This run uses the IHP SG13G2 PDK with a modified .lib file. The gates' delay, capacitance and power values were changed, so the results differ from those of the original IHP SG13G2. The other PDK files (.lef, .gds, wire RC) are unchanged.

[config.mk]
export PLATFORM = ihp-sg13g2
export DESIGN_NAME = mem_stage
export DESIGN_NICKNAME = d
export VERILOG_FILES = /design/src/rtl/mem_stage_pkg.sv /design/src/rtl/mem_load_ext.sv /design/src/rtl/mem_stage.sv
export SDC_FILE = /design/constraint.sdc
export NUM_CORES = 1
export LEC_CHECK = 0
export ABC_AREA = 1
export ABC_CLOCK_PERIOD_IN_PS = 2710
export BUFFER_PORTS_ARGS = -buffer_cell sg13g2_buf_2
export CORE_UTILIZATION = 35
export DETAILED_ROUTE_END_ITERATION = 10
export LIB_FILES = /design/modified/sg13g2_stdcell_typ_1p20V_25C.lib
export SETUP_SLACK_MARGIN = 0.2
export SYNTH_ARGS = -nofsm -noshare
export SYNTH_HDL_FRONTEND = slang
export SYNTH_SLANG_ARGS = --single-unit
[constraint.sdc]
create_clock -name clk_i -period 2.71 [get_ports clk_i]
set_input_delay 0.271 -clock clk_i [delete_from_list [all_inputs] [get_ports clk_i]]
set_output_delay 0.271 -clock clk_i [all_outputs]
set_load 0.1 [all_outputs]
[src/rtl/mem_stage_pkg.sv]
// mem_stage_pkg: shared opcodes, constants and state codes for the MEM stage.
// Opcode helpers classify memory operations for the stage and its load extender.
package mem_stage_pkg;
    localparam int ALUOP_W = 8;
    localparam logic [ALUOP_W-1:0] ALU_NOP  = 8'h00;
    localparam logic [ALUOP_W-1:0] ALU_ADDU = 8'h01;
    localparam logic [ALUOP_W-1:0] ALU_LB   = 8'h10;
    localparam logic [ALUOP_W-1:0] ALU_LBU  = 8'h11;
    localparam logic [ALUOP_W-1:0] ALU_LH   = 8'h12;
    localparam logic [ALUOP_W-1:0] ALU_LHU  = 8'h13;
    localparam logic [ALUOP_W-1:0] ALU_LW   = 8'h14;
    localparam logic [ALUOP_W-1:0] ALU_SB   = 8'h18;
    localparam logic [ALUOP_W-1:0] ALU_SH   = 8'h19;
    localparam logic [ALUOP_W-1:0] ALU_SW   = 8'h1a;
    localparam logic [31:0] ZERO_WORD = 32'h0;
    localparam logic [4:0]  ZERO_REG  = 5'h0;
    localparam logic        TRUE      = 1'b1;
    localparam logic        FALSE     = 1'b0;
    typedef enum logic {IDLE, WAIT} state_e;
    function automatic logic is_load(input logic [ALUOP_W-1:0] op);
        return op == ALU_LB || op == ALU_LBU || op == ALU_LH || op == ALU_LHU || op == ALU_LW;
    endfunction
    function automatic logic is_store(input logic [ALUOP_W-1:0] op);
        return op == ALU_SB || op == ALU_SH || op == ALU_SW;
    endfunction
endpackage

[src/rtl/mem_load_ext.sv]
// mem_load_ext: selects the byte/half lane of the read word and sign/zero extends it.
module mem_load_ext
    import mem_stage_pkg::*;
(
    input  logic [ALUOP_W-1:0] aluop_i,
    input  logic [1:0]         addr_lo_i,
    input  logic [31:0]        rdata_i,
    output logic [31:0]        data_o
);
    logic [7:0]  b;
    logic [15:0] h;
    always_comb begin
        b      = rdata_i[{addr_lo_i, 3'b000} +: 8];
        h      = addr_lo_i[1] ? rdata_i[31:16] : rdata_i[15:0];
        data_o = aluop_i == ALU_LB  ? {{24{b[7]}}, b} :
                 aluop_i == ALU_LBU ? {24'h0, b} :
                 aluop_i == ALU_LH  ? {{16{h[15]}}, h} :
                 aluop_i == ALU_LHU ? {16'h0, h} : rdata_i;
    end
endmodule

[src/rtl/mem_stage.sv]
// mem_stage: MEM pipeline stage with req/ack data bus and MEM/WB register.
// Define MEM_ALIGN_CHK_EN to trap misaligned half/word accesses via exc_addr_o/badvaddr_o.
module mem_stage
    import mem_stage_pkg::*;
#(
    parameter int ADDR_W = 32,
    parameter int DATA_W = 32
) (
    input  logic               clk_i,
    input  logic               rst_ni,
    input  logic [31:0]        mem_pc_i,
    input  logic [ALUOP_W-1:0] mem_aluop_i,
    input  logic [31:0]        mem_alures_i,
    input  logic [DATA_W-1:0]  mem_wdata_i,
    input  logic [4:0]         mem_wraddr_i,
    input  logic               mem_wreg_i,
    output logic               dbus_en_o,
    output logic [3:0]         dbus_wen_o,
    output logic [ADDR_W-1:0]  dbus_addr_o,
    output logic [DATA_W-1:0]  dbus_wdata_o,
    input  logic [DATA_W-1:0]  dbus_rdata_i,
    input  logic               dbus_ack_i,
    output logic               stallreq_o,
`ifdef MEM_ALIGN_CHK_EN
    output logic               exc_addr_o,
    output logic [31:0]        badvaddr_o,
`endif
    output logic [31:0]        wb_pc_o,
    output logic [31:0]        wb_wdata_o,
    output logic [4:0]         wb_wraddr_o,
    output logic               wb_wreg_o
);
    state_e      state_q, state_d;
    logic        load, store, misalign, go;
    logic [1:0]  a;
    logic [31:0] load_data;
    logic [31:0] wb_pc_q, wb_pc_d, wb_wdata_q, wb_wdata_d;
    logic [4:0]  wb_wraddr_q, wb_wraddr_d;
    logic        wb_wreg_q, wb_wreg_d;

    assign a     = mem_alures_i[1:0];
    assign load  = is_load(mem_aluop_i);
    assign store = is_store(mem_aluop_i);
`ifdef MEM_ALIGN_CHK_EN
    assign misalign = ((mem_aluop_i == ALU_LH || mem_aluop_i == ALU_LHU || mem_aluop_i == ALU_SH) && a[0]) ||
                      ((mem_aluop_i == ALU_LW || mem_aluop_i == ALU_SW) && a != 2'b00);
`else
    assign misalign = FALSE;
`endif
    assign go = (load | store) & ~misalign;

    mem_load_ext u_load_ext (
        .aluop_i   (mem_aluop_i),
        .addr_lo_i (a),
        .rdata_i   (dbus_rdata_i),
        .data_o    (load_data)
    );

    // Bus request and stall are gated by reset so an abandoned access drops at once.
    always_comb begin
        dbus_en_o    = rst_ni & (go | state_q == WAIT);
        stallreq_o   = rst_ni & go & ~dbus_ack_i;
        state_d      = (go & ~dbus_ack_i) ? WAIT : IDLE;
        dbus_addr_o  = {mem_alures_i[ADDR_W-1:2], 2'b00};
        dbus_wen_o   = mem_aluop_i == ALU_SB ? 4'b0001 << a :
                       mem_aluop_i == ALU_SH ? 4'b0011 << {a[1], 1'b0} :
                       mem_aluop_i == ALU_SW ? 4'b1111 : 4'b0000;
        dbus_wdata_o = mem_aluop_i == ALU_SB ? {4{mem_wdata_i[7:0]}} :
                       mem_aluop_i == ALU_SH ? {2{mem_wdata_i[15:0]}} : mem_wdata_i;
    end

    // A stalled edge inserts a bubble; the completing edge loads the real result.
    always_comb begin
        wb_pc_d     = stallreq_o ? wb_pc_q : mem_pc_i;
        wb_wraddr_d = stallreq_o ? wb_wraddr_q : mem_wraddr_i;
        wb_wdata_d  = stallreq_o ? wb_wdata_q : load ? load_data : mem_alures_i;
        wb_wreg_d   = ~stallreq_o & mem_wreg_i & ~store & ~misalign;
    end

    always_ff @(posedge clk_i or negedge rst_ni) begin
        if (!rst_ni) begin
            state_q     <= IDLE;
            wb_pc_q     <= ZERO_WORD;
            wb_wdata_q  <= ZERO_WORD;
            wb_wraddr_q <= ZERO_REG;
            wb_wreg_q   <= FALSE;
        end else begin
            state_q     <= state_d;
            wb_pc_q     <= wb_pc_d;
            wb_wdata_q  <= wb_wdata_d;
            wb_wraddr_q <= wb_wraddr_d;
            wb_wreg_q   <= wb_wreg_d;
        end
    end

`ifdef MEM_ALIGN_CHK_EN
    logic        exc_q;
    logic [31:0] badvaddr_q;
    always_ff @(posedge clk_i or negedge rst_ni) begin
        if (!rst_ni) begin
            exc_q      <= FALSE;
            badvaddr_q <= ZERO_WORD;
        end else begin
            exc_q      <= misalign;
            badvaddr_q <= misalign ? mem_alures_i : badvaddr_q;
        end
    end
    assign exc_addr_o = exc_q;
    assign badvaddr_o = badvaddr_q;
`endif

    assign wb_pc_o     = wb_pc_q;
    assign wb_wdata_o  = wb_wdata_q;
    assign wb_wraddr_o = wb_wraddr_q;
    assign wb_wreg_o   = wb_wreg_q;
endmodule

[ihp-sg13g2_excerpts/config.mk]
# From ihp-sg13g2/config.mk (excerpt)
# A value set with ?= is a default, which the design's own settings replace.
export DONT_USE_CELLS += \
sg13g2_lgcp_1 \
sg13g2_sighold \
sg13g2_slgcp_1 \
sg13g2_dfrbp_2
export IO_PLACER_V ?= Metal2
export IO_PLACER_H ?= Metal3
export MIN_ROUTING_LAYER    ?= Metal2
export MAX_ROUTING_LAYER    ?= Metal5
[ihp-sg13g2_excerpts/tech.lef]
# From ihp-sg13g2/lef/sg13g2_tech.lef (excerpt)
LAYER Metal2
  TYPE ROUTING ;
  DIRECTION VERTICAL ;
  PITCH 0.48 ;
  WIDTH 0.20 ;
END Metal2
LAYER Metal3
  TYPE ROUTING ;
  DIRECTION HORIZONTAL ;
  PITCH 0.42 ;
  WIDTH 0.20 ;
END Metal3
LAYER Metal4
  TYPE ROUTING ;
  DIRECTION VERTICAL ;
  PITCH 0.48 ;
  WIDTH 0.20 ;
END Metal4
LAYER Metal5
  TYPE ROUTING ;
  DIRECTION HORIZONTAL ;
  PITCH 0.42 ;
  WIDTH 0.20 ;
END Metal5
# From ihp-sg13g2/lef/sg13g2_stdcell.lef (excerpt)
SITE CoreSite
  CLASS CORE ;
  SIZE 0.48 BY 3.78 ;
END CoreSite
[ihp-sg13g2_excerpts/setRC.tcl]
# From ihp-sg13g2/setRC.tcl (excerpt)
# Resistance in kohm and capacitance in pF, per um of wire. Final timing uses extracted values instead.
set_layer_rc -layer Metal2 -resistance 2.53519E-03 -capacitance 1.69121E-04
set_layer_rc -layer Metal3 -resistance 1.54329E-03 -capacitance 1.82832E-04
set_layer_rc -layer Metal4 -resistance 6.31424E-04 -capacitance 1.66454E-04
set_layer_rc -layer Metal5 -resistance 6.84051E-04 -capacitance 8.57431E-05
set_wire_rc -signal -resistance 2.07259E-03 -capacitance 1.73072E-04
set_wire_rc -clock -resistance 2.48603E-03 -capacitance 1.44812E-04
[ihp-sg13g2_excerpts/modified/cells.lib]
/* modified .lib: these are not the original PDK's values */
/* Excerpt of the modified library that the flow read. It holds, for a selection of cell families,
   the type with the most total area after synthesis (run 1). Some cells of the worst setup path
   after layout (run 1) are included. Some of that path's arcs have their delay table, with only the
   index points near the path's slews and loads. Further tables are examples, with their first few
   index points only. Everything else is left out. */
/* /design/modified/sg13g2_stdcell_typ_1p20V_25C.lib (modified) */
library (sg13g2_stdcell_typ_1p20V_25C) {
  delay_model : table_lookup;
  capacitive_load_unit (1,pf);
  leakage_power_unit : "1pW";
  time_unit : "1ns";
  voltage_unit : "1V";
  nom_voltage : 1.2;
  power_lut_template (POWER_7x7ds1) {
    variable_1 : input_transition_time;
    variable_2 : total_output_net_capacitance;
  }
  lu_table_template (TIMING_DELAY_7x7ds1) {
    variable_1 : input_net_transition;
    variable_2 : total_output_net_capacitance;
  }
  power_lut_template (passive_POWER_7x1ds1) {
    variable_1 : input_transition_time;
  }
  cell (sg13g2_a21oi_1) {
    area : 9.072;
    cell_leakage_power : 49.2251;
    pin (Y) {
      direction : "output";
      function : "!((A1*A2)+B1)";
      timing () {
        related_pin : "A1";
        timing_sense : negative_unate;
        timing_type : combinational;
        cell_rise (TIMING_DELAY_7x7ds1) {
          index_1 ("0.0186, 0.0966, 0.174");
          index_2 ("0.001, 0.0234");
          values ( \
            "0.0703653, 0.268054", \
            "0.108972, 0.316743", \
            "0.130105, 0.357678" \
          );
        }
      }
    }
    pin (A1) {
      direction : "input";
      capacitance : 0.00340573;
      rise_capacitance : 0.00337409;
      fall_capacitance : 0.00343737;
    }
    pin (A2) {
      direction : "input";
      capacitance : 0.00344592;
      rise_capacitance : 0.00349828;
      fall_capacitance : 0.00339357;
    }
    pin (B1) {
      direction : "input";
      capacitance : 0.00325247;
      rise_capacitance : 0.00333214;
      fall_capacitance : 0.0031728;
    }
  }
  cell (sg13g2_buf_1) {
    area : 7.2576;
    cell_leakage_power : 73.9124;
    pin (X) {
      direction : "output";
      function : "A";
      timing () {
        related_pin : "A";
        timing_sense : positive_unate;
        timing_type : combinational;
        cell_rise (TIMING_DELAY_7x7ds1) {
          index_1 ("0.174, 0.3294, 0.6408");
          index_2 ("0.0234, 0.039");
          values ( \
            "0.257876, 0.323658", \
            "0.306083, 0.371741", \
            "0.376002, 0.441097" \
          );
        }
      }
    }
    pin (A) {
      direction : "input";
      capacitance : 0.00205968;
      rise_capacitance : 0.00208638;
      fall_capacitance : 0.00203299;
    }
  }
  cell (sg13g2_dfrbpq_1) {
    area : 48.9888;
    cell_leakage_power : 398.202;
    pin (Q) {
      direction : "output";
      function : "IQ";
      timing () {
        related_pin : "CLK";
        timing_sense : non_unate;
        timing_type : rising_edge;
        cell_rise (TIMING_DELAY_7x7ds1) {
          index_1 ("0.0186, 0.0966, 0.174");
          index_2 ("0.001, 0.0234");
          values ( \
            "0.19539, 0.276945", \
            "0.242354, 0.324627", \
            "0.27444, 0.356563" \
          );
        }
      }
    }
    pin (CLK) {
      direction : "input";
      capacitance : 0.00279738;
      rise_capacitance : 0.00299904;
      fall_capacitance : 0.0025621;
      internal_power () {
        rise_power (passive_POWER_7x1ds1) {
          index_1 ("0.0186, 0.0966, 0.174");
          values ( \
            "0.0110468, 0.0106605, 0.0106869" \
          );
        }
      }
    }
    pin (D) {
      direction : "input";
      capacitance : 0.00143382;
      rise_capacitance : 0.00142363;
      fall_capacitance : 0.00144402;
    }
    pin (RESET_B) {
      direction : "input";
      capacitance : 0.00513753;
      rise_capacitance : 0.00514756;
      fall_capacitance : 0.00512916;
    }
    ff (IQ,IQN) {
      clear : "RESET_B'";
      clocked_on : "CLK";
      next_state : "D";
    }
  }
  cell (sg13g2_inv_1) {
    area : 5.4432;
    cell_leakage_power : 50.4026;
    pin (Y) {
      direction : "output";
      function : "!(A)";
    }
    pin (A) {
      direction : "input";
      capacitance : 0.00229396;
      rise_capacitance : 0.00233536;
      fall_capacitance : 0.00225257;
    }
  }
  cell (sg13g2_inv_2) {
    area : 7.2576;
    pin (Y) {
      direction : "output";
      function : "!(A)";
      timing () {
        related_pin : "A";
        timing_sense : negative_unate;
        timing_type : combinational;
        cell_rise (TIMING_DELAY_7x7ds1) {
          index_1 ("0.0186, 0.0966");
          index_2 ("0.001, 0.0468, 0.078");
          values ( \
            "0.0232463, 0.109593, 0.165814", \
            "0.0437625, 0.164731, 0.223206" \
          );
        }
      }
    }
    pin (A) {
      direction : "input";
      capacitance : 0.0045399;
      rise_capacitance : 0.00462112;
      fall_capacitance : 0.00445868;
    }
  }
  cell (sg13g2_mux2_1) {
    area : 18.144;
    cell_leakage_power : 93.6088;
    pin (X) {
      direction : "output";
      function : "(!S*A0)+(S*A1)";
      timing () {
        related_pin : "A0";
        timing_sense : positive_unate;
        timing_type : combinational;
        cell_rise (TIMING_DELAY_7x7ds1) {
          index_1 ("0.0186, 0.0966, 0.174");
          index_2 ("0.001, 0.0234, 0.039");
          values ( \
            "0.128308, 0.243, 0.315092", \
            "0.185985, 0.301217, 0.373466", \
            "0.225233, 0.341916, 0.414397" \
          );
        }
      }
    }
    pin (A0) {
      direction : "input";
      capacitance : 0.00278055;
      rise_capacitance : 0.00282301;
      fall_capacitance : 0.00273808;
    }
    pin (A1) {
      direction : "input";
      capacitance : 0.00288461;
      rise_capacitance : 0.0029269;
      fall_capacitance : 0.00284232;
    }
    pin (S) {
      direction : "input";
      capacitance : 0.00505031;
      rise_capacitance : 0.00509659;
      fall_capacitance : 0.00500403;
    }
  }
  cell (sg13g2_nand2_1) {
    area : 7.2576;
    cell_leakage_power : 49.5598;
    pin (Y) {
      direction : "output";
      function : "!(A*B)";
      timing () {
        related_pin : "A";
        timing_sense : negative_unate;
        timing_type : combinational;
        cell_fall (TIMING_DELAY_7x7ds1) {
          index_1 ("0.0186, 0.0966, 0.174");
          index_2 ("0.001, 0.0234");
          values ( \
            "0.0283403, 0.116693", \
            "0.0497553, 0.155663", \
            "0.0618263, 0.189126" \
          );
        }
      }
      internal_power () {
        related_pin : "B";
        rise_power (POWER_7x7ds1) {
          index_1 ("0.0186, 0.0966");
          index_2 ("0.001, 0.0234");
          values ( \
            "0.00109335, 0.00117604", \
            "0.00100784, 0.00109974" \
          );
        }
      }
    }
    pin (A) {
      direction : "input";
      capacitance : 0.00256848;
      rise_capacitance : 0.0026056;
      fall_capacitance : 0.00253136;
    }
    pin (B) {
      direction : "input";
      capacitance : 0.00265053;
      rise_capacitance : 0.00275547;
      fall_capacitance : 0.00254558;
    }
  }
  cell (sg13g2_nor2_1) {
    area : 7.2576;
    cell_leakage_power : 41.4618;
    pin (Y) {
      direction : "output";
      function : "!(A+B)";
      internal_power () {
        related_pin : "B";
        rise_power (POWER_7x7ds1) {
          index_1 ("0.0186, 0.0966");
          index_2 ("0.001, 0.0234, 0.039");
          values ( \
            "0.00128822, 0.00152917, 0.00153061", \
            "0.00124011, 0.00138309, 0.00140357" \
          );
        }
      }
    }
    pin (A) {
      direction : "input";
      capacitance : 0.00264539;
      rise_capacitance : 0.0026206;
      fall_capacitance : 0.00267019;
    }
    pin (B) {
      direction : "input";
      capacitance : 0.00253958;
      rise_capacitance : 0.00260371;
      fall_capacitance : 0.00247545;
    }
  }
  cell (sg13g2_nor4_1) {
    area : 10.8864;
    pin (Y) {
      direction : "output";
      function : "!(A+B+C+D)";
      timing () {
        related_pin : "C";
        timing_sense : negative_unate;
        timing_type : combinational;
        cell_rise (TIMING_DELAY_7x7ds1) {
          index_1 ("0.0186, 0.0966, 0.174");
          index_2 ("0.0234, 0.039");
          values ( \
            "0.317157, 0.476638", \
            "0.339637, 0.499671", \
            "0.360935, 0.521093" \
          );
        }
      }
    }
    pin (A) {
      direction : "input";
      capacitance : 0.00259847;
      rise_capacitance : 0.00256859;
      fall_capacitance : 0.00262835;
    }
    pin (B) {
      direction : "input";
      capacitance : 0.00261261;
      rise_capacitance : 0.00260467;
      fall_capacitance : 0.00262054;
    }
    pin (C) {
      direction : "input";
      capacitance : 0.00258593;
      rise_capacitance : 0.00259797;
      fall_capacitance : 0.00257388;
    }
    pin (D) {
      direction : "input";
      capacitance : 0.00246435;
      rise_capacitance : 0.00254428;
      fall_capacitance : 0.00238444;
    }
  }
  cell (sg13g2_o21ai_1) {
    area : 9.072;
    cell_leakage_power : 70.9184;
    pin (Y) {
      direction : "output";
      function : "!((A1+A2)*B1)";
      timing () {
        related_pin : "A2";
        timing_sense : negative_unate;
        timing_type : combinational;
        cell_fall (TIMING_DELAY_7x7ds1) {
          index_1 ("0.174, 0.3294");
          index_2 ("0.001, 0.0234, 0.039");
          values ( \
            "0.110649, 0.290548, 0.390652", \
            "0.132744, 0.358987, 0.471144" \
          );
        }
      }
    }
    pin (A1) {
      direction : "input";
      capacitance : 0.00262981;
      rise_capacitance : 0.00270206;
      fall_capacitance : 0.00255756;
    }
    pin (A2) {
      direction : "input";
      capacitance : 0.00260567;
      rise_capacitance : 0.00275148;
      fall_capacitance : 0.00245985;
    }
    pin (B1) {
      direction : "input";
      capacitance : 0.00250351;
      rise_capacitance : 0.0025737;
      fall_capacitance : 0.00243332;
    }
  }
  cell (sg13g2_tielo) {
    area : 7.2576;
    cell_leakage_power : 27.1886;
    pin (L_LO) {
      direction : "output";
      function : "0";
    }
  }
}
(results with the modified .lib)
== Word-level counts from Yosys, hierarchy flattened ==
Cells that the tools add are included.
Word-level totals
  input port bits: 145
  output and inout bits: 140
  register bits after elaboration: 71
  logic and storage cells: 45
Operators by class
  shifts and indexed selects: 3
  equality and inequality tests: 8
  reduce and logical (&&, ||, !) cells: 6
  bitwise gates (word level): 11
  multiplexer cells: 12
Operators by type and width (count)
  two-way mux 32 bit: 7
  equality test 8 x 5 -> 1 bit (second input constant): 8
  variable part select 32 x 6 -> 8 bit: 1
  two-way mux 16 bit: 1
  two-way mux 4 bit: 3
  bitwise AND 1 bit: 6
  logical OR 1 bit: 6
  left shift 1 x 2 -> 4 bit (first input constant): 1
  left shift 2 x 2 -> 4 bit (first input constant): 1
  inverter 1 bit: 3
  OR 1 bit: 2
  two-way mux 1 bit: 1

== Depth between registers and ports, before layout ==
Gate-level depths: netlist (run 1).
  depth after elaboration: 11
  depth in mapped cells: 13
  mapped depth without buffers: 11

== Cells and area by module ==
Synthesis (run 1) repeated with hierarchy kept, for this count alone.
Second synthesis, totals
  cells, all modules: 819
  area total of the unflattened synthesis: 9549.2 sq um
By module, submodules not included
  mem_stage: instances 1, cells each 577, area each 7662.2 sq um
  mem_load_ext: instances 1, cells each 242, area each 1887.0 sq um

== Least setup slack after synthesis (run 1) ==
Ideal clock, no wire load.
  path type: input port to output port
  start: input port mem_aluop_i[4]
  end: output port dbus_wdata_o[10]
  cell stages on the path: 6
  arrival: 1757 ps
  buffers on the path: 1
  slack: 682 ps
  cells stage by stage: inv_2 nor2_2 nand2_2 nor4_1 buf_1 o21ai_1
On the way
  longest elaborated chain between the ends: 2
RTL lines
  start, declared: line mem_stage.sv:12  | input logic [ALUOP_W-1:0] mem_aluop_i,
  equality test 8 x 5 -> 1 bit: line mem_stage.sv:68  | dbus_wdata_o = mem_aluop_i == ALU_SB ? {4{mem_wdata_i[7:0]}} :
  two-way mux 32 bit: line mem_stage.sv:68
  end, declared: line mem_stage.sv:20  | output logic [DATA_W-1:0] dbus_wdata_o,
No other way between the ends.

== Final worst setup path (run 1) ==
  start: input port mem_aluop_i[2]
  end: output port dbus_wdata_o[11]
Same word-level chain as after synthesis.

== The excerpt's cells in the synthesized netlist (run 1) ==
Cells by type
  dfrbpq_1: count 71, area 3478.2 sq um
  nor2_1: count 192, area 1393.5 sq um
  nand2_1: count 167, area 1212.0 sq um
  buf_1: count 51, area 370.1 sq um
  inv_1: count 33, area 179.6 sq um
  mux2_1: count 8, area 145.2 sq um
  o21ai_1: count 8, area 72.6 sq um
  inv_2: count 4, area 29.0 sq um
  a21oi_1: count 3, area 27.2 sq um
  nor4_1: count 1, area 10.9 sq um
  tielo: count 1, area 7.3 sq um
  other types (13): count 169, area 1977.7 sq um
  total: count 708, area 8903.3 sq um

== Slew, load and delay along the final worst setup path (run 1) ==
Extracted parasitics: loads include the wires, and delays are computed at the effective capacitance, not at the whole load.
Start of the path
  path type: input port to output port
  arrival at the input port: 0.2710 ns
Arc by arc
  buf_2: pins A -> X, edge in and out fall -> fall, input wire delay 0.0000 ns, input slew 0.0001 ns, fanout 2, load capacitance 0.0094 pF, cell delay 0.0962 ns
  inv_2: pins A -> Y, edge in and out fall -> rise, input wire delay 0.0001 ns, input slew 0.0400 ns, fanout 2, load capacitance 0.0060 pF, cell delay 0.0392 ns
  nand2_1: pins A -> Y, edge in and out rise -> fall, input wire delay 0.0000 ns, input slew 0.0300 ns, fanout 3, load capacitance 0.0139 pF, cell delay 0.0838 ns
  nor4_1: pins C -> Y, edge in and out fall -> rise, input wire delay 0.0001 ns, input slew 0.0851 ns, fanout 7, load capacitance 0.0327 pF, cell delay 0.4312 ns
  buf_1: pins A -> X, edge in and out rise -> rise, input wire delay 0.0004 ns, input slew 0.5059 ns, fanout 7, load capacitance 0.0277 pF, cell delay 0.3637 ns
  o21ai_1: pins A2 -> Y, edge in and out rise -> fall, input wire delay 0.0002 ns, input slew 0.1844 ns, fanout 1, load capacitance 0.0048 pF, cell delay 0.1433 ns
  buf_2: pins A -> X, edge in and out fall -> fall, input wire delay 0.0000 ns, input slew 0.0838 ns, fanout 1, load capacitance 0.1054 pF, cell delay 0.3304 ns
At the end point
  arrival: 1.7616 ns
  required time: 2.4390 ns
  slack: 0.6774 ns

(results with the modified .lib)
==> results.md, run 1 <==
- Sink Count: 71
- Crit path launch type: primary input
- Synth area leader: dfrbpq_1
- Antenna-violating nets left: 0
- I/O pin count: between 200 and 300
- Root Driver: buf_8
- WHS: 18.5 ps
- Tap Count: 0
- Setup TNS: 0 ps
- Worst Path Required: ~2400 ps
- Setup Slack @ Placement: 593 ps
- Residual DRC: 0
- Mapped Cells: 708
- Post CTS Setup Buffer Count: 0
- Aggregate global routing overflow: 0
- Final std cells w/o fill: 1046
- Total iterations of the first detailed-routing run: 4
- Final worst path period need: between 2000 and 2500 ps
- Total number of vias: 5441
- Post-cts resize count: 0
- GRT Total Usage: under 10%
- Die Footprint: 37800 sq um
- Worst-path clk slew: 50 ps
- CTS tree: done
- Metal2 WL: roughly 15000 microns
- Max clock buf depth: 2
- Hold Path Class: in2reg
- Die Height: 194 microns
- I/O Buffers: 282
- Synth warnings: 1
- Final setup slack of the worst path: a little under 700 ps
- Yosys cell types: 24
- CTS Buf Count: 17
- Worst-margin pin slew: a little over 500 ps
- H-tree depth: 4
- Peak supply drop: 3030 uV
- Initial Util: 36.2%
- DRT iter0 DRCs: 345
- Slew HR: 79.8%
- P&R area growth vs syn: 46.3%
- CP Capture Type: output pin
- Routed wire length: about 27000 microns
- Post-synthesis register bit count: 71
- Synth top area cells: dfrbpq_1, nor2_1, nand2_1, nand3_1, buf_1
- Outcome: complete, but fails checks
- Share of layout cells above drive strength 1: between 30% and 40%
- Placed Cells: slightly below 1000
- Vias in the first global route: around 5600
- Mapped Area: 8900 sq um
- Pwr per Cell Area: 235 nW/um^2
- First-pass GRT wire length: 39600 microns
- Hold Fails Final Rpt: 0
- Leak: 0.427 uW
- Initial antenna violation count: 0
- Pins over their fanout limit: 1
- Fin crit share: 75.0%
- Antenna diodes: 0
- Post-layout nets: 1184
- Util after Layout: 52.9%
- Critical path data arrival time: 1760 ps
- Top cell type's share of synthesized area: 39.1%
- DP Wirelength: 22500 microns
- Routed wl Metal3: between 10000 and 15000 microns
- Chip Width: 194 microns
- Drt via density: 5.20
- Final setup viols: 0
- CP Launch Point: mem_aluop_i[2]
- RSZ-0062 raised after global routing: no
- Maximum Capacitance Violations: 0
- Worst Skew: 0 ps
- Min-Delay Startpoint: mem_pc_i[29]
- Fmax: roughly 490 MHz
- Worst-skew pair later-pin latency: 450 ps
- Rows: 41
- Syn Area/Cell: approximately 13 sq um
- FF-to-FF Start: wb_pc_o[17]
- Failing checks: max-fanout violations
- Metal4 Wirelength: slightly above 800 microns
- CP Max Fanout: 7
- Pin count of the biggest net entering global routing: 17
- Seq/Total Area, Yosys: between 30% and 40%
- DR WL/cell: 26.2 microns
- Count of pins over their slew limit: 0
- Placer Congestion: 0.616
- CP Class: in2out
- Core Region: about 25000 sq um
state kept, by name, summed over array words and instances, names as in the netlist:
| name | cells |
|---|---|
| wb_pc_o | 32 |
| wb_wdata_o | 32 |
| wb_wraddr_o | 5 |
| state_q | 1 |
| wb_wreg_o | 1 |
synth_stat cells, drive strengths merged:
library cell  number
nand3             50
nor2             215
o21ai              8
nor4               1
nand4             24
nor2b             22
inv               38
buf               83
nand2            169
mux2               8
a21oi              3
dfrbpq            71
nand2b             1
tielo              1
nor3              14
logic make-up (layout without fill, tap and decap cells):
group	after synthesis	after routing	share of synthesized area (%)
simple gates	496	496	44.7
buf+inv	121	458	13.5
flops	71	71	39.1
compound gates	11	11	1.12
mux	8	8	1.63
other cells	1	2	0.0815
critical path: stages:
cell	delay [ps]
buf_2	100
inv_2	40
nand2_1	80
nor4_1	430
buf_1	360
o21ai_1	140
buf_2	330
cells in the final DEF, fill, tap and decap left out, types with 24 or more instances in the layout:
cell type	synthesis	final
buf_1	51	68
buf_16	2	29
nand4_1	24	24
dfrbpq_1	71	71
nand3_1	50	50
buf_2	5	274
dlygate4sd3_1	0	38
nor2_1	192	192
nand2_1	167	167
inv_1	33	33
path summary, 6_finish.rpt:
check	endpoint	slack (ps)	cells past startpoint
worst max-delay path	dbus_wdata_o[11]	680	7
worst min-delay path	wb_pc_o[29]	20	3
worst max register to register	wb_pc_o[17]	2200	2
worst min register to register	wb_wdata_o[8]	340	2
max in group asynchronous	wb_pc_o[11]	1170	5
min in group asynchronous	state_q	160	1
layout make-up:
cell class	count	area (sq um)
fillers	1455	11600
flip-flops and latches	71	3480
multi-input cells	515	4220
clock buffers	26	880
inverters	38	220
repair buffers	394	4210
tie cells	2	14.5
through the flow:
stage | instance area (sq um) | power [uW]
after global placement | 11500 | 2100
after global routing | 13000 | 3170
final | 13000 | 3070
after CTS | 12800 | 3080
after detailed placement | 11500 | 2110
after floorplan | 8910 | 1930
routing by layer:
metal	GRT usage [%]	up-vias	part of all wire, %
Metal1	-	2889	-
Metal4	0.256	3	3.0
Metal3	13.9	116	41
Metal2	24.5	2433	56
Metal5	0	-	0.022
timing repair:
| action | CTS | global route |
|---|---|---|
| hold buffers | 23 | 15 |
| endpoints found under the setup margin | 0 | 0 |
| hold endpoints to repair | 23 | 15 |
report_power, final:
part | switching, uW | internal, uW
Sequential | 18.4 | 1440
Combinational | 527 | 125
Clock | 378 | 579
Total | 923 | 2140
No activity file was read; power rests on OpenSTA's default activity.
==> run 2: changes to the inputs <==
- ABC_CLOCK_PERIOD_IN_PS: 2710 -> 2000
- clock period: 2.71 -> 2 ns (I/O delays scaled with it)
(results with the modified .lib)
==> run 2 against run 1 <==
  * The flow still finishes with violations (max-fanout violations)
  * Count of clock-buffer cells in the layout stayed put
  * Clock power is 35% higher
  * Cell count is 0.57% higher
  * Hold slack better by 9.5 ps
  * Utilization is 1.1 points higher
  * First-iteration DRC count is 11% higher
  * Combinational power is 37% higher
  * Via count is 1.8% higher
  * Sequential share of layout area is 0.54 points lower
  * Non-clock buffer count is 6 higher
  * Setup slack worse by 390 ps
  * Power is 36% higher
  * Critical endpoint is now dbus_wdata_o[20]
  * Largest cell class is now non-clock buffers
==> results.md, run 2 (synthesis results as in run 1) <==
- Outcome: complete, but fails checks
- Failing checks: max-fanout violations
- Metal2 WL: 15500 microns (about the same)
- Hold Fails Final Rpt: 0 (unchanged)
- Metal4 Wirelength: 1150 microns (+42%)
- Core Region: 24600 sq um (unchanged)
- CP Max Fanout: 8 (+1)
- Final setup slack of the worst path: 286 ps (-391 ps)
- DRT iter0 DRCs: 382 (+11%)
- Placer Congestion: 0.611 (-0.71%)
- DR WL/cell: 26.4 microns (+1.0%)
- Fmax: between 500 and 600 MHz
- Peak supply drop: 8640 uV (+190%)
- Sink Count: 71 (unchanged)
- Count of pins over their slew limit: 0 (unchanged)
- Final setup viols: 0 (unchanged)
- Tap Count: 0 (unchanged)
- Crit path launch type: primary input
- Chip Width: 194 microns (unchanged)
- Pwr per Cell Area: 313 nW/um^2 (+33%)
- I/O Buffers: 282 (unchanged)
- CTS tree: done
- Setup TNS: 0 ps (unchanged)
- RSZ-0062 raised after global routing: yes
- CP Class: in2out
- Worst Skew: 0 ps (unchanged)
- R2R Path End: wb_wraddr_o[4]
- Area after DPL: 11700 sq um (+1.3%)
- Critical path data arrival time: 1510 ps (-250 ps)
- Most common cell after layout, fill and taps aside: buf_2
- P&R area growth vs syn: 49.3%
- Initial Util: 36.2% (unchanged)
- Share of layout cells above drive strength 1: 34.4% (+1.0 points)
- Commonest non-fill, non-tap cells in the layout: buf_2, nor2_1, nand2_1
- Max clock buf depth: 2 (unchanged)
- Total iterations of the first detailed-routing run: 4 (unchanged)
- Post CTS Setup Buffer Count: 0 (unchanged)
- Antenna diodes: 0 (unchanged)
- Post-layout nets: 1190 (+0.51%)
- I/O pin count: 285 (unchanged)
- Residual DRC: 0 (unchanged)
- FF-to-FF Start: wb_wraddr_o[4]
- Rows: 41 (unchanged)
- GRT Total Usage: 9.57% (+0.23 points)
- WHS Endpoint: wb_wdata_o[27]
- Aggregate global routing overflow: 0 (unchanged)
- Fin crit share: 85.7%
- First-pass GRT wire length: 40800 microns (+3.0%)
- Final worst path period need: 1710 ps
- Die Height: 194 microns (unchanged)
- Antenna-violating nets left: 0 (unchanged)
- Final Cell Area: 13300 sq um (+2.1%)
- Die Footprint: 37800 sq um (unchanged)
- Root Driver: buf_8
- Reg2reg path depth: 2 (unchanged)
- Initial antenna violation count: 0 (unchanged)
- Slew HR: 85.3% (+5.5 points)
- Pins over their fanout limit: 1 (unchanged)
- DP Wirelength: 23000 microns (+2.2%)
- Worst R2R Setup Slack: 1500 ps (-700 ps)
- Worst-margin pin slew: 368 ps (-138 ps)
- Maximum Capacitance Violations: 0 (unchanged)
- Drt via density: 5.27 (+1.2%)
- Worst Path Required: 1800 ps (-640 ps)
- Routed wire length: 27800 microns (+1.6%)
- Setup Slack @ Placement: 98.8 ps (-494 ps)
- Total number of vias: 5539 (+1.8%)
- CP Launch Point: mem_aluop_i[2]
- Min-Delay Startpoint: mem_alures_i[27]
- WHS Path Cells: 5 (+2)
- Hold Path Class: in2reg
- Routed wl Metal3: 11200 microns (+0.60%)
- H-tree depth: 4 (unchanged)
- Vias in the first global route: 5595 (+0.72%)
- Worst-skew pair later-pin latency: 450 ps (about the same)
- CP Capture Type: output pin
- Pin count of the biggest net entering global routing: 17 (unchanged)
- Leak: 0.422 uW (-0.99%)
- Worst-path clk slew: 50 ps (about the same)
- CTS Buf Count: 17 (unchanged)
[run 2: routing by layer]
layer | share of wire, % | track usage, %
Metal5 | 0.10 | 0
Metal4 | 4.1 | 0.337
Metal3 | 40 | 13.5
Metal2 | 56 | 25.9
[run 2: power by group]
part,switching [uW],internal [uW]
Combinational,717,178
Clock,502,784
Sequential,24.5,1950
[run 2: critical path, stage by stage]
cell     delay (ps)
buf_2            90
inv_2            40
nand2_1          90
nor3_2          200
buf_4           280
mux2_1          300
buf_2           310
[run 2: worst max-delay path by stage]
stage                       endpoint  slack (ps)  depth (start not counted)
floorplan                  dbus_en_o         210                          7
global placement    dbus_wdata_o[20]         190                          8
detailed placement       wb_pc_o[26]         100                         12
CTS                 dbus_wdata_o[23]         200                          7
global route        dbus_wdata_o[17]         200                          7
finish              dbus_wdata_o[20]         290                          7
[run 2: per-stage QoR]
step,cells,total power (uW),hold WS [ps],util [%]
6_report,1052,4160,28.1,54.0
5_1_grt,1052,4300,4.47,54.0
4_1_cts,1049,4190,4.96,53.6
3_5_place_dp,984,2860,326,47.4
3_3_place_gp,981,2850,325,47.3
2_1_floorplan,709,2620,262,-
[run 2: timing repair]
action | CTS | global route
gates cloned | 0 | 0
hold buffers | 39 | 3
resized for setup | 1 | 11
endpoints found under the hold margin | 39 | 3
setup endpoints to repair | 4 | 18
[run 2: cell type report]
type	count	area [sq um]
fill	1459	11300
timing repair buffer	400	4470
multi-input combinational	515	4230
sequential	71	3480
clock buffer	26	880
inverter	38	220
tie	2	14.5
